<file path="src/rtl/nor4_sweep_pkg.sv">
// Shared types and helpers for the four-input NOR sweep controller.
// NOR4_GRAY_SEQ_EN selects Gray vector order instead of binary order.
package nor4_sweep_pkg;

    localparam int NUM_VEC = 16;
    localparam int VEC_W   = 4;
    localparam int ERR_W   = 5;

    typedef enum logic [1:0] {
        ST_IDLE  = 2'd0,
        ST_APPLY = 2'd1,
        ST_DONE  = 2'd2
    } state_t;

    function automatic logic [VEC_W-1:0] seq_of(
        input logic [VEC_W-1:0] idx
    );
`ifdef NOR4_GRAY_SEQ_EN
        return idx ^ (idx >> 1);
`else
        return idx;
`endif
    endfunction

endpackage

</file>
<file path="src/rtl/nor4_hold_timer.sv">
// Per-vector hold counter: counts 0..HOLD_CYCLES-1 while enabled.
// Ports: clk_i, rst_ni, clr_i (sync clear), en_i (count), last_o (at HOLD-1).
module nor4_hold_timer
    import nor4_sweep_pkg::*;
#(
    parameter int HOLD_CYCLES = 4,
    parameter int CNT_W       = 8
) (
    input  logic clk_i,
    input  logic rst_ni,
    input  logic clr_i,
    input  logic en_i,
    output logic last_o
);

    logic [CNT_W-1:0] cnt_q;
    logic [CNT_W-1:0] cnt_d;

    assign last_o = (cnt_q == CNT_W'(HOLD_CYCLES - 1));

    // Wrap on the last hold cycle so the next vector starts at zero.
    always_comb begin
        cnt_d = cnt_q;
        if (clr_i) begin
            cnt_d = '0;
        end else if (en_i) begin
            cnt_d = last_o ? '0 : cnt_q + CNT_W'(1);
        end
    end

    always_ff @(posedge clk_i or negedge rst_ni) begin
        if (!rst_ni) begin
            cnt_q <= '0;
        end else begin
            cnt_q <= cnt_d;
        end
    end

endmodule

</file>
<file path="src/rtl/nor4_sweep_ctrl.sv">
// Sweeps all 16 vectors into a 4-input NOR, samples and checks outG.
// Ports: clk, rst_n, start, dut_out in; vec_out, busy, done, pass,
// err_cnt, first_fail_vec, first_fail_valid out. Macro NOR4_GRAY_SEQ_EN.
module nor4_sweep_ctrl
    import nor4_sweep_pkg::*;
#(
    parameter int HOLD_CYCLES = 4,
    parameter int CNT_W       = 8
) (
    input  logic             clk,
    input  logic             rst_n,
    input  logic             start,
    input  logic             dut_out,
    output logic [VEC_W-1:0] vec_out,
    output logic             busy,
    output logic             done,
    output logic             pass,
    output logic [ERR_W-1:0] err_cnt,
    output logic [VEC_W-1:0] first_fail_vec,
    output logic             first_fail_valid
);

    state_t           state_q;
    logic [VEC_W-1:0] idx_q;
    logic [VEC_W-1:0] vec_q;
    logic             busy_q;
    logic             done_q;
    logic             pass_q;
    logic [ERR_W-1:0] err_q;
    logic [VEC_W-1:0] ffv_q;
    logic             ffok_q;

    logic start_acc;
    logic apply;
    logic last;
    logic exp_nor;
    logic mismatch;

    assign start_acc = (state_q == ST_IDLE) && start;
    assign apply     = (state_q == ST_APPLY);

    // Expected value comes from the vector actually driven, not the index.
    assign exp_nor   = (vec_q == '0);
    assign mismatch  = (dut_out != exp_nor);

    nor4_hold_timer #(
        .HOLD_CYCLES (HOLD_CYCLES),
        .CNT_W       (CNT_W)
    ) u_timer (
        .clk_i  (clk),
        .rst_ni (rst_n),
        .clr_i  (start_acc),
        .en_i   (apply),
        .last_o (last)
    );

    always_ff @(posedge clk or negedge rst_n) begin
        if (!rst_n) begin
            state_q <= ST_IDLE;
            idx_q   <= '0;
            vec_q   <= '0;
            busy_q  <= 1'b0;
            done_q  <= 1'b0;
            pass_q  <= 1'b0;
            err_q   <= '0;
            ffv_q   <= '0;
            ffok_q  <= 1'b0;
        end else begin
            unique case (state_q)
                ST_IDLE: begin
                    vec_q <= '0;
                    if (start) begin
                        state_q <= ST_APPLY;
                        idx_q   <= '0;
                        vec_q   <= seq_of('0);
                        busy_q  <= 1'b1;
                        pass_q  <= 1'b0;
                        err_q   <= '0;
                        ffv_q   <= '0;
                        ffok_q  <= 1'b0;
                    end
                end
                ST_APPLY: begin
                    if (last) begin
                        if (mismatch) begin
                            err_q <= err_q + ERR_W'(1);
                            if (!ffok_q) begin
                                ffok_q <= 1'b1;
                                ffv_q  <= vec_q;
                            end
                        end
                        if (idx_q == VEC_W'(NUM_VEC - 1)) begin
                            state_q <= ST_DONE;
                            busy_q  <= 1'b0;
                            done_q  <= 1'b1;
                            vec_q   <= '0;
                            pass_q  <= (err_q == '0) && !mismatch;
                        end else begin
                            idx_q <= idx_q + VEC_W'(1);
                            vec_q <= seq_of(idx_q + VEC_W'(1));
                        end
                    end
                end
                ST_DONE: begin
                    done_q  <= 1'b0;
                    state_q <= ST_IDLE;
                end
                default: begin
                    state_q <= ST_IDLE;
                end
            endcase
        end
    end

    assign vec_out          = vec_q;
    assign busy             = busy_q;
    assign done             = done_q;
    assign pass             = pass_q;
    assign err_cnt          = err_q;
    assign first_fail_vec   = ffv_q;
    assign first_fail_valid = ffok_q;

endmodule

</file>
<file path="config.mk">
export PLATFORM = asap7
export DESIGN_NAME = nor4_sweep_ctrl
export DESIGN_NICKNAME = d
export VERILOG_FILES = /design/src/rtl/nor4_sweep_pkg.sv /design/src/rtl/nor4_hold_timer.sv /design/src/rtl/nor4_sweep_ctrl.sv
export SDC_FILE = /design/constraint.sdc
export NUM_CORES = 1
export LEC_CHECK = 0
export BUFFER_PORTS_ARGS = -buffer_cell BUFx2_ASAP7_75t_R
export CAP_MARGIN = 25
export CORE_UTILIZATION = 63
export CORNER = WC
export CTS_BUF_LIST = BUFx4_ASAP7_75t_R BUFx8_ASAP7_75t_R BUFx16f_ASAP7_75t_R
export CTS_CLUSTER_DIAMETER = 10
export DETAILED_ROUTE_END_ITERATION = 10
export PLACE_DENSITY = 0.87
export SLEW_MARGIN = 30
export SYNTH_ARGS = -nofsm -noshare
export SYNTH_HDL_FRONTEND = slang
export SYNTH_SLANG_ARGS = --single-unit
</file>
<file path="constraint.sdc">
# times in ps, capacitances in fF
create_clock -name clk -period 720 [get_ports clk]
set_input_delay 0 -clock clk [delete_from_list [all_inputs] [get_ports clk]]
set_output_delay 0 -clock clk [all_outputs]
set_load 2 [all_outputs]
</file>
# ---- Word-level counts from Yosys, hierarchy flattened
# Index checks and enable logic that the tools add are counted.
dict set report totals {
  output_inout_bits 17
  reg_bits 31
}
dict set report op_classes {
  add_sub_neg 3
  n_eq_ne 11
  n_mux 36
  n_reduce_logical 16
}
# op count
set op_table {}
lappend op_table {{4-bit 2-to-1 mux} 8}
lappend op_table {{8-bit 2-to-1 mux} 3}
lappend op_table {{4-bit case mux with 2 select lines} 3}
lappend op_table {{5-bit 2-to-1 mux} 3}
lappend op_table {{4-bit AND reduction} 3}
lappend op_table {{1-bit 2-to-1 mux} 10}
lappend op_table {{5-bit case mux with 2 select lines} 1}
lappend op_table {{8-bit by 1-bit adder with 8-bit output, second input constant} 1}
lappend op_table {{8-bit by 2-bit == test with 1-bit output, second input constant} 1}
lappend op_table {{1-bit case mux with 2 select lines} 4}
lappend op_table {{2-bit 2-to-1 mux} 3}
lappend op_table {{2-bit by 1-bit inequality test with 1-bit output, second input constant} 3}
lappend op_table {{2-bit inequality test, second input constant} 3}
lappend op_table {{3-bit AND reduction} 2}
lappend op_table {{2-bit nonzero test} 3}
lappend op_table {{5-bit by 1-bit adder with 5-bit output, second input constant} 1}
lappend op_table {{5-bit zero test} 1}
lappend op_table {{5-bit AND reduction} 1}
lappend op_table {{4-bit by 1-bit adder with 4-bit output, second input constant} 1}
lappend op_table {{4-bit == test, second input constant} 1}
lappend op_table {{4-bit zero test} 1}
lappend op_table {{2-bit case mux with 2 select lines} 1}
lappend op_table {{2-bit by 1-bit == test with 1-bit output, second input constant} 1}
lappend op_table {{2-bit == test, second input constant} 1}
lappend op_table {{5 further kinds} 6}

# ---- Depth between registers and ports, before layout
# Gate-level depths: netlist of the first run.
dict set report depth {
  depth_word 7
  depth_mapped 7
  depth_no_buf 5
}

# ---- Modules after synthesis
# A second synthesis of the first run with hierarchy kept.
dict set report unflattened {
  cells_unflattened 162
  hier_area_um2 24.086
}
# module cells_each area_per_inst_um2 seq_area_each_um2 n_inst
set modules_own_cells {}
lappend modules_own_cells {nor4_sweep_ctrl 124 18.035 8.719 1}
lappend modules_own_cells {nor4_hold_timer 38 6.051 3.033 1}

# ---- Least setup slack after synthesis of the first run
# No wires, ideal clock.
dict set report synth_path {
  path_type {register to register}
  startpoint {register state_q[0]}
  endpoint {register err_q[2] (netlist: err_cnt[2])}
  path_buffers 2
  required_ps 687.0
  setup_slack_ps 322.5
  stages_incl_launch_ff 7
  t_arrival_ps 364.5
  period_less_slack_ps 397.5
  path_cell_list {DFFASRHQNx1 INVx1 AND2x2 AND3x4 BUFx4f AO32x1 BUFx3}
}
dict set report synth_via {
  elab_chain_len 3
  word_cells_on_any_way 8
}
# element line_no
set synth_lines {}
lappend synth_lines {{start: declaration} nor4_sweep_ctrl.sv:23} ;# state_t state_q;
lappend synth_lines {{start signal: assignment} nor4_sweep_ctrl.sv:59} ;# state_q <= ST_IDLE;
lappend synth_lines {{start signal: assignment} nor4_sweep_ctrl.sv:73} ;# state_q <= ST_APPLY;
lappend synth_lines {{start signal: assignment} nor4_sweep_ctrl.sv:93} ;# state_q <= ST_DONE;
lappend synth_lines {{2-bit by 1-bit == test with 1-bit output or 2-bit zero test (tied branches)} nor4_sweep_ctrl.sv:69} ;# unique case (state_q)
lappend synth_lines {{2-bit by 1-bit inequality test with 1-bit output (no source line), or another cell as far along} n/a}
lappend synth_lines {{4-bit AND reduction (no source line)} n/a}
lappend synth_lines {{end signal: assignment} nor4_sweep_ctrl.sv:86} ;# err_q <= err_q + ERR_W'(1);
lappend synth_lines {{end: declaration} nor4_sweep_ctrl.sv:29} ;# logic [ERR_W-1:0] err_q;
# Several ways; a longest one is shown, not always the timed one.
# A chain may end at the register's enable or synchronous reset.

# ---- Worst setup path in the final report of the first run
dict set report layout_path {
  startpoint {register u_timer.cnt_q[2]}
  endpoint {register err_q[3] (netlist: err_cnt[3])}
}
dict set report layout_via {
  elab_chain_len 3
}
# element line_no
set layout_lines {}
lappend layout_lines {{start: declaration} nor4_hold_timer.sv:16} ;# logic [CNT_W-1:0] cnt_q;
lappend layout_lines {{start signal: assignment} nor4_hold_timer.sv:35} ;# cnt_q <= cnt_d;
lappend layout_lines {{8-bit by 2-bit == test with 1-bit output} nor4_hold_timer.sv:19} ;# assign last_o = (cnt_q == CNT_W'(HOLD_CYCLES - 1));
lappend layout_lines {{2-bit by 1-bit inequality test with 1-bit output (no source line)} n/a}
lappend layout_lines {{4-bit AND reduction (no source line)} n/a}
# No other way between the ends.

==> impl_metrics.env, run 1 <==
export IMPL_status="complete, no violations"
export IMPL_p_seq_frac=0.410
export IMPL_hpwl_um=308
export IMPL_drv_slew=0
export IMPL_die_w_um=8.231
export IMPL_place_gp_congestion=0.5019
export IMPL_synth_top_area_cell="DFFASRHQNx1"
export IMPL_remaining_drc_errors=0
export IMPL_gr_total_overflow=0
export IMPL_critical_path_endpoint_type="flip-flop"
export IMPL_first_pass_iters=4
export IMPL_rrSetupSlack_ps=285
export IMPL_row_count=22
export IMPL_core_um2=36.57
export IMPL_cp_max_fo=13
export IMPL_port_buffers=20
export IMPL_hold_path_class="in -> async"
export IMPL_period_share=0.6048
export IMPL_initial_core_util=0.6690
export IMPL_clockRootBuffer="BUFx4"
export IMPL_io_pins=21
export IMPL_leakage_nw=272.0
export IMPL_worstMarginPinSlew_ps=201.2
export IMPL_wl_per_cell_um=1.598
export IMPL_cts_setup_buffers=0
export IMPL_hold_viol_final=0
export IMPL_cp_data_arrival_time_ps=485
export IMPL_setup_viol=0
export IMPL_ys_ff_latch=31
export IMPL_grt_usage=0.08401
export IMPL_rsz0062_at_grt="no"
export IMPL_synth_ff_type="DFFASRHQNx1"
export IMPL_synth_top_area_share=0.4803
export IMPL_diodes=0
export IMPL_cap_violations=0
export IMPL_placed_cells=252
export IMPL_clock_skew_ps=4.788
export IMPL_viasPerCell=6.736
export IMPL_grt_max_degree=32
export IMPL_drive_gt1_frac=0.2765
export IMPL_period_needed_ps=435.5
export IMPL_timing_rr_start="u_timer.cnt_q[2]$_DFFE_PN0P_"
export IMPL_startpoint_type="flip-flop"
export IMPL_p_int_mw=0.1106
export IMPL_yosys_warnings=1
export IMPL_cts_sinks=31
export IMPL_ys_seq_area_frac=0.4803
export IMPL_insertion_delay_ps=77
export IMPL_synth_area_um2=24.47
export IMPL_n_fill_cell=173
export IMPL_antenna_left=0
export IMPL_fmax_mhz=2296
export IMPL_p_sw_frac=0.3803
export IMPL_p_comb_frac=0.458
export IMPL_cts_buffers=5
export IMPL_routed_wl_um=417
export IMPL_grt_pass1_vias=1571
export IMPL_async_reset_ff_frac=1.000
export IMPL_tns_ps=0
export IMPL_layout_cells_non_filler=261
export IMPL_fp_dieH_um=8.231
export IMPL_drt_iter0_markers=48
export IMPL_max_slew_margin_rel=0.3714
export IMPL_cts_resized=0
export IMPL_crit_required_ps=770
export IMPL_p_per_area_nw_per_um2=6327
export IMPL_cts_buffer_depth=2
export IMPL_reg2reg_to="err_cnt[3]$_DFFE_PN0P_"
export IMPL_die_area_um2=67.75
export IMPL_ctsHtreeMaxLevel=2
export IMPL_synth_area_per_cell_um2=0.1439
export IMPL_syn_to_final_growth_pct=15.56
export IMPL_nNetsFinal=222
export IMPL_synth_cell_types=30
export IMPL_synthTopCellsByArea="DFFASRHQNx1 48%, OAI21x1 5.7%, INVx1 4.5%"
export IMPL_postCtsHoldBufs=3
export IMPL_irDropWorstVdd_uv=2054
export IMPL_grt_pass1_wl_um=707
export IMPL_path_clk_slew_ps=28
export IMPL_worst_setup_path_type="reg -> reg"
export IMPL_syn_inst=170
export IMPL_r2r_cells=5
export IMPL_pwr_share_clk=0.132
export IMPL_tritoncts="built"
export IMPL_dr_total_vias=1758
export IMPL_netSwitchingPower_mw=0.06801
## through the flow
step	area (um^2)	worst slack, ps	total power, mW	hold slack, ps	utilization
floorplan	25.78	322.5	0.1431	-28.25	-
global placement	27.44	301.2	0.1532	46.15	0.7504
detailed placement	27.44	294.1	0.1552	46.41	0.7504
CTS	28.27	290.0	0.1789	3.552	0.7731
global route	28.27	276.0	0.1855	7.713	0.7731
finish	28.27	284.5	0.1789	1.361	0.7731
## worst max path at each step
stage / cells after the start / start / slack [ps] / end
2_1_floorplan: 6 / state_q[0]$_DFFE_PN0P_ / 323 / err_cnt[2]$_DFFE_PN0P_
3_3_place_gp: 5 / u_timer.cnt_q[5]$_DFFE_PN0P_ / 301 / err_cnt[4]$_DFFE_PN0P_
3_5_place_dp: 5 / u_timer.cnt_q[6]$_DFFE_PN0P_ / 294 / err_cnt[3]$_DFFE_PN0P_
4_1_cts: 5 / u_timer.cnt_q[6]$_DFFE_PN0P_ / 290 / err_cnt[3]$_DFFE_PN0P_
5_1_grt: 5 / u_timer.cnt_q[6]$_DFFE_PN0P_ / 276 / err_cnt[3]$_DFFE_PN0P_
6_report: 5 / u_timer.cnt_q[2]$_DFFE_PN0P_ / 285 / err_cnt[3]$_DFFE_PN0P_
## sequential cells by signal (all words and copies together), names as in the netlist, 2 cells and up
name	cells
err_cnt	5
first_fail_vec	4
idx_q	4
state_q	2
u_timer.cnt_q	8
vec_out	4
## area by class of cell
type                            instances  area (um^2)  area share
Sequential cell                        31        11.75      0.4157
Multi-Input combinational cell        101        10.50      0.3713
Tap cell                               44        1.283     0.04538
Clock buffer                            6       0.6124     0.02166
Inverter                               25        1.094     0.03868
Timing Repair Buffer                   23        1.677     0.05931
Tie cell                               31        1.356     0.04796
## logic make-up after synthesis
family,count (synthesis),synth area share
simple gates,51,0.2008
flops,31,0.4803
other cells,1,0.001788
buf+inv,37,0.08880
xor+xnor,2,0.01311
compound gates,48,0.2151
## worst max-delay path: stages (launching register included)
cell,delay (ps)
DFFASRHQNx1,111
AND4x1,54
AND4x1,92
AND3x4,74
AND3x1,43
AO221x1,30
## power groups by stage
| stage | Combinational [mW] | Sequential, mW | Clock, mW |
|---|---|---|---|
| final | 0.0819 | 0.0734 | 0.0236 |
| after detailed placement | 0.0813 | 0.0739 | 0 |
| after global placement | 0.0801 | 0.0731 | 0 |
| after global routing | 0.0858 | 0.0743 | 0.0254 |
| after floorplan | 0.0731 | 0.0700 | 0 |
| after CTS | 0.0819 | 0.0731 | 0.0239 |
## synthesized netlist by cell type, types with 2 or more instances
library cell,number
DFFASRHQNx1,31
INVx1,25
OAI21x1,12
AO21x1,11
AND3x1,9
AND2x2,8
OA21x2,8
AO32x1,7
NOR2x1,7
OR3x1,7
BUFx3,6
AND4x1,5
BUFx2,4
OR2x2,4
AO21x2,3
AO221x1,3
NAND2x1,3
OR4x1,3
NAND2x2,2
OA211x2,2
## placed cells by master, fill, tap and decap left out, types with 3 or more instances in the layout
master and instances:
AO221x1 3, AO32x1 7, INVx1 25, AND2x2 8
OR2x2 4, BUFx4 6, NOR2x1 7, AO21x2 3
AO21x1 11, NAND2x1 3, OR4x1 3, DFFASRHQNx1 31
AND3x1 9, OAI21x1 12, OR3x1 7, AND4x1 5
BUFx2 23, OA21x2 8, TIEHIx1 31
## metal layers
| metal | routed length [um] | up-vias | global-route usage |
|---|---|---|---|
| M6 | 0 | 0 | 0 |
| M2 | 133 | 931 | 0.1715 |
| M4 | 47 | 25 | 0.03378 |
| M5 | 13 | 0 | 0.02771 |
| M1 | - | 643 | - |
| M3 | 223 | 159 | 0.1781 |
| M7 | 0 | - | 0 |
No activity file was read; power rests on OpenSTA's default activity.
==> run 2: changes to the inputs <==
- ABC_AREA: default -> 1
- CORE_UTILIZATION: 63 -> 53
- PLACE_DENSITY: 0.87 -> 0.78
- clock period: 720 -> 390 ps (I/O delays scaled with it)
==> run 2 against run 1 <==
Against the previous run: clock power up 89%; setup slack worse by 270 ps; largest cell class is now multi-input combinational cells; non-clock buffer count up 27; highest routed layer unchanged; critical endpoint is now first_fail_vec[2]$_DFFE_PN0P_; total power down 35%; die area up 24%; first-iteration DRC count down 92%.
==> impl_metrics.env, run 2 <==
export IMPL_ys_seq_area_frac=0.4312
export IMPL_critical_path_slowest_cell="DFFASRHQNx1"
export IMPL_initial_core_util=0.5446
export IMPL_synthTopCellsByCount="38 x INVx1, 31 x DFFASRHQNx1, 26 x NAND2x1"
export IMPL_irDropWorstVdd_uv=1290
export IMPL_dpl_cell_area_um2=32.75
export IMPL_synth_area_per_cell_um2=0.1349
export IMPL_viasPerCell=5.726
export IMPL_path_common_cell="INVx1"
export IMPL_ys_ff_latch=31
export IMPL_worst_path_buf_inv=3
export IMPL_cts_buffers=5
export IMPL_hold_path_class="in -> reg"
export IMPL_grt_pass1_vias=1716
export IMPL_synth_compound_area_share=0.1787
export IMPL_layout_cells_non_filler=336
export IMPL_port_buffers=20
export IMPL_routed_wl_um=451
export IMPL_cts_buffer_depth=2
export IMPL_syn_inst=202
export IMPL_cp_max_fo=6
export IMPL_leakage_nw=392.2
export IMPL_tritoncts="built"
export IMPL_critical_path_endpoint_type="flip-flop"
export IMPL_synthTopCellsByArea="DFFASRHQNx1 43%, OAI21x1 11%, NAND2x1 8.3%"
export IMPL_crit_required_ps=462
export IMPL_insertion_delay_ps=77
export IMPL_synth_top_area_cell="DFFASRHQNx1"
export IMPL_p_per_area_nw_per_um2=3416
export IMPL_top_register="u_timer.cnt_q"
export IMPL_clockRootBuffer="BUFx4"
export IMPL_worstMarginPinSlew_ps=102.1
export IMPL_netSwitchingPower_mw=0.03611
export IMPL_synth_xor_area_frac=0.02943
export IMPL_p_int_mw=0.08005
export IMPL_core_um2=50.04
export IMPL_remaining_drc_errors=0
export IMPL_setup_viol=0
export IMPL_hold_viol_final=0
export IMPL_fmax_mhz=2657
export IMPL_place_gp_congestion=0.4980
export IMPL_cts_sinks=31
export IMPL_cap_violations=0
export IMPL_dr_total_vias=1924
export IMPL_die_w_um=9.170
export IMPL_synth_cell_types=25
export IMPL_fp_dieH_um=9.170
export IMPL_worst_setup_path_type="reg -> reg"
export IMPL_antenna_left=0
export IMPL_largest_reg_flops=8
export IMPL_cts_setup_buffers=0
export IMPL_synth_comb_area_leader="simple AND/OR/NAND/NOR gates"
export IMPL_status="complete, no violations"
export IMPL_yosys_warnings=1
export IMPL_startpoint_type="flip-flop"
export IMPL_p_seq_frac=0.478
export IMPL_drt_iter0_markers=4
export IMPL_p_sw_frac=0.3098
export IMPL_io_pins=21
export IMPL_max_slew_margin_rel=0.6811
export IMPL_first_pass_iters=3
export IMPL_period_share=0.9649
export IMPL_crit_chain="BUFx2 -> INVx1 -> AND3x1 -> INVx1 -> NAND3x1 -> NAND2x1"
export IMPL_rsz0062_at_grt="no"
export IMPL_synth_area_um2=27.25
export IMPL_gr_total_overflow=0
export IMPL_synth_top_area_share=0.4312
export IMPL_row_count=26
export IMPL_syn_to_final_growth_pct=25.20
export IMPL_synth_simple_gate_area_share=0.2766
export IMPL_drv_slew=0
export IMPL_grt_max_degree=32
export IMPL_synth_ff_type="DFFASRHQNx1"
export IMPL_clock_skew_ps=4.353
export IMPL_critPathTopFamily="buffers and inverters"
export IMPL_grt_pass1_wl_um=737
export IMPL_p_comb_frac=0.140
export IMPL_synthAdderAreaFrac=0
export IMPL_wl_per_cell_um=1.342
export IMPL_die_area_um2=84.09
export IMPL_design_area_um2=34.12
export IMPL_hpwl_um=354.7
export IMPL_diodes=0
export IMPL_layout_commonest_cell="BUFx2"
export IMPL_synth_most_common_cell="INVx1"
export IMPL_pwr_share_clk=0.382
export IMPL_ctsHtreeMaxLevel=2
export IMPL_cpPeakStageDelay_ps=99
export IMPL_path_clk_slew_ps=30
export IMPL_async_reset_ff_frac=1.000
export IMPL_nNetsFinal=287
export IMPL_mostFrequentLayoutCells="46 x BUFx2, 38 x INVx1, 31 x DFFASRHQNx1, 31 x TIEHIx1, 26 x NAND2x1"
export IMPL_cp_data_arrival_time_ps=448
export IMPL_drive_gt1_frac=0.2782
export IMPL_period_needed_ps=376.3
export IMPL_placed_cells=321
export IMPL_grt_usage=0.06843
[run 2: cell types whose count changed after synthesis, moves of 6 or more]
cell and change:
OA21x2 -6, NAND2x1 +23, OAI21x1 +13, INVx1 +13, NAND3x1 +7
[run 2: worst paths after layout]
path / start / endpoint / slack [ps] / cells past startpoint
worst min-delay path: dut_out / pass$_DFFE_PN0P_ / 0.6 / 5
worst max register to register: state_q[0]$_DFFE_PN0P_ / first_fail_vec[2]$_DFFE_PN0P_ / 14 / 6
max in group asynchronous: rst_n / idx_q[3]$_DFFE_PN0P_ / 271 / 7
worst max-delay path: state_q[0]$_DFFE_PN0P_ / first_fail_vec[2]$_DFFE_PN0P_ / 14 / 6
worst min register to register: busy$_DFFE_PN0P_ / busy$_DFFE_PN0P_ / 84 / 1
min in group asynchronous: rst_n / vec_out[1]$_DFFE_PN0P_ / 8 / 5
[run 2: logic make-up after synthesis]
| group | after synthesis |
|---|---|
| buffers and inverters | 46 |
| AOI/OAI and AO/OA | 43 |
| DFF | 31 |
| other | 1 |
| xor gates and xnor gates | 5 |
| and+or+nand+nor | 76 |
[run 2: per-stage QoR]
stage	worst slack, ps	setup TNS [ps]	utilization	hold slack, ps	total power, mW
after floorplan	-5.637	-39.59	-	-28.25	0.06749
final	13.69	0	0.6818	0.6366	0.1166
after CTS	8.905	0	0.6725	0.6441	0.1165
after global routing	2.617	0	0.6818	4.735	0.1206
after detailed placement	15.07	0	0.6544	48.75	0.07211
after global placement	16.30	0	0.6544	48.67	0.07202
[run 2: area by class of cell]
cell class                 count  area, um^2
clock buffer                   5      0.5103
clock inverter                 3      0.1750
fill                         286       15.92
inverter                      40       1.779
multi-input combinational    124       13.21
sequential                    31       11.75
tap                           52       1.516
tie                           31       1.356
timing repair buffer          50       3.820
[run 2: routing by layer]
metal	routed length [um]	share of wire	vias to the layer above	global-route usage
M1	-	-	768	-
M2	163	0.36	1058	0.1444
M7	0	0	-	0
M5	15	0.033	0	0.02402
M4	33	0.073	17	0.01820
M3	239	0.53	81	0.1450
M6	0	0	0	0
[run 2: repair_timing]
action | in CTS | in global routing
resized for setup | 0 | 2
hold buffers | 3 | 2
endpoints found under the hold margin | 32 | 5
endpoints found under the setup margin | 0 | 3
[run 2: worst min-delay path, stage by stage]
cell	delay [ps]
BUFx2	23
OAI21x1	16
NAND2x1	24
OR3x1	27
OAI21x1	13
[run 2: power by group through the flow]
stage,logic [mW],registers [mW],clock network (mW)
floorplan,0.0105,0.0570,0
global placement,0.0149,0.0571,0
detailed placement,0.0149,0.0572,0
CTS,0.0155,0.0558,0.0453
global route,0.0173,0.0558,0.0474
finish,0.0163,0.0557,0.0445
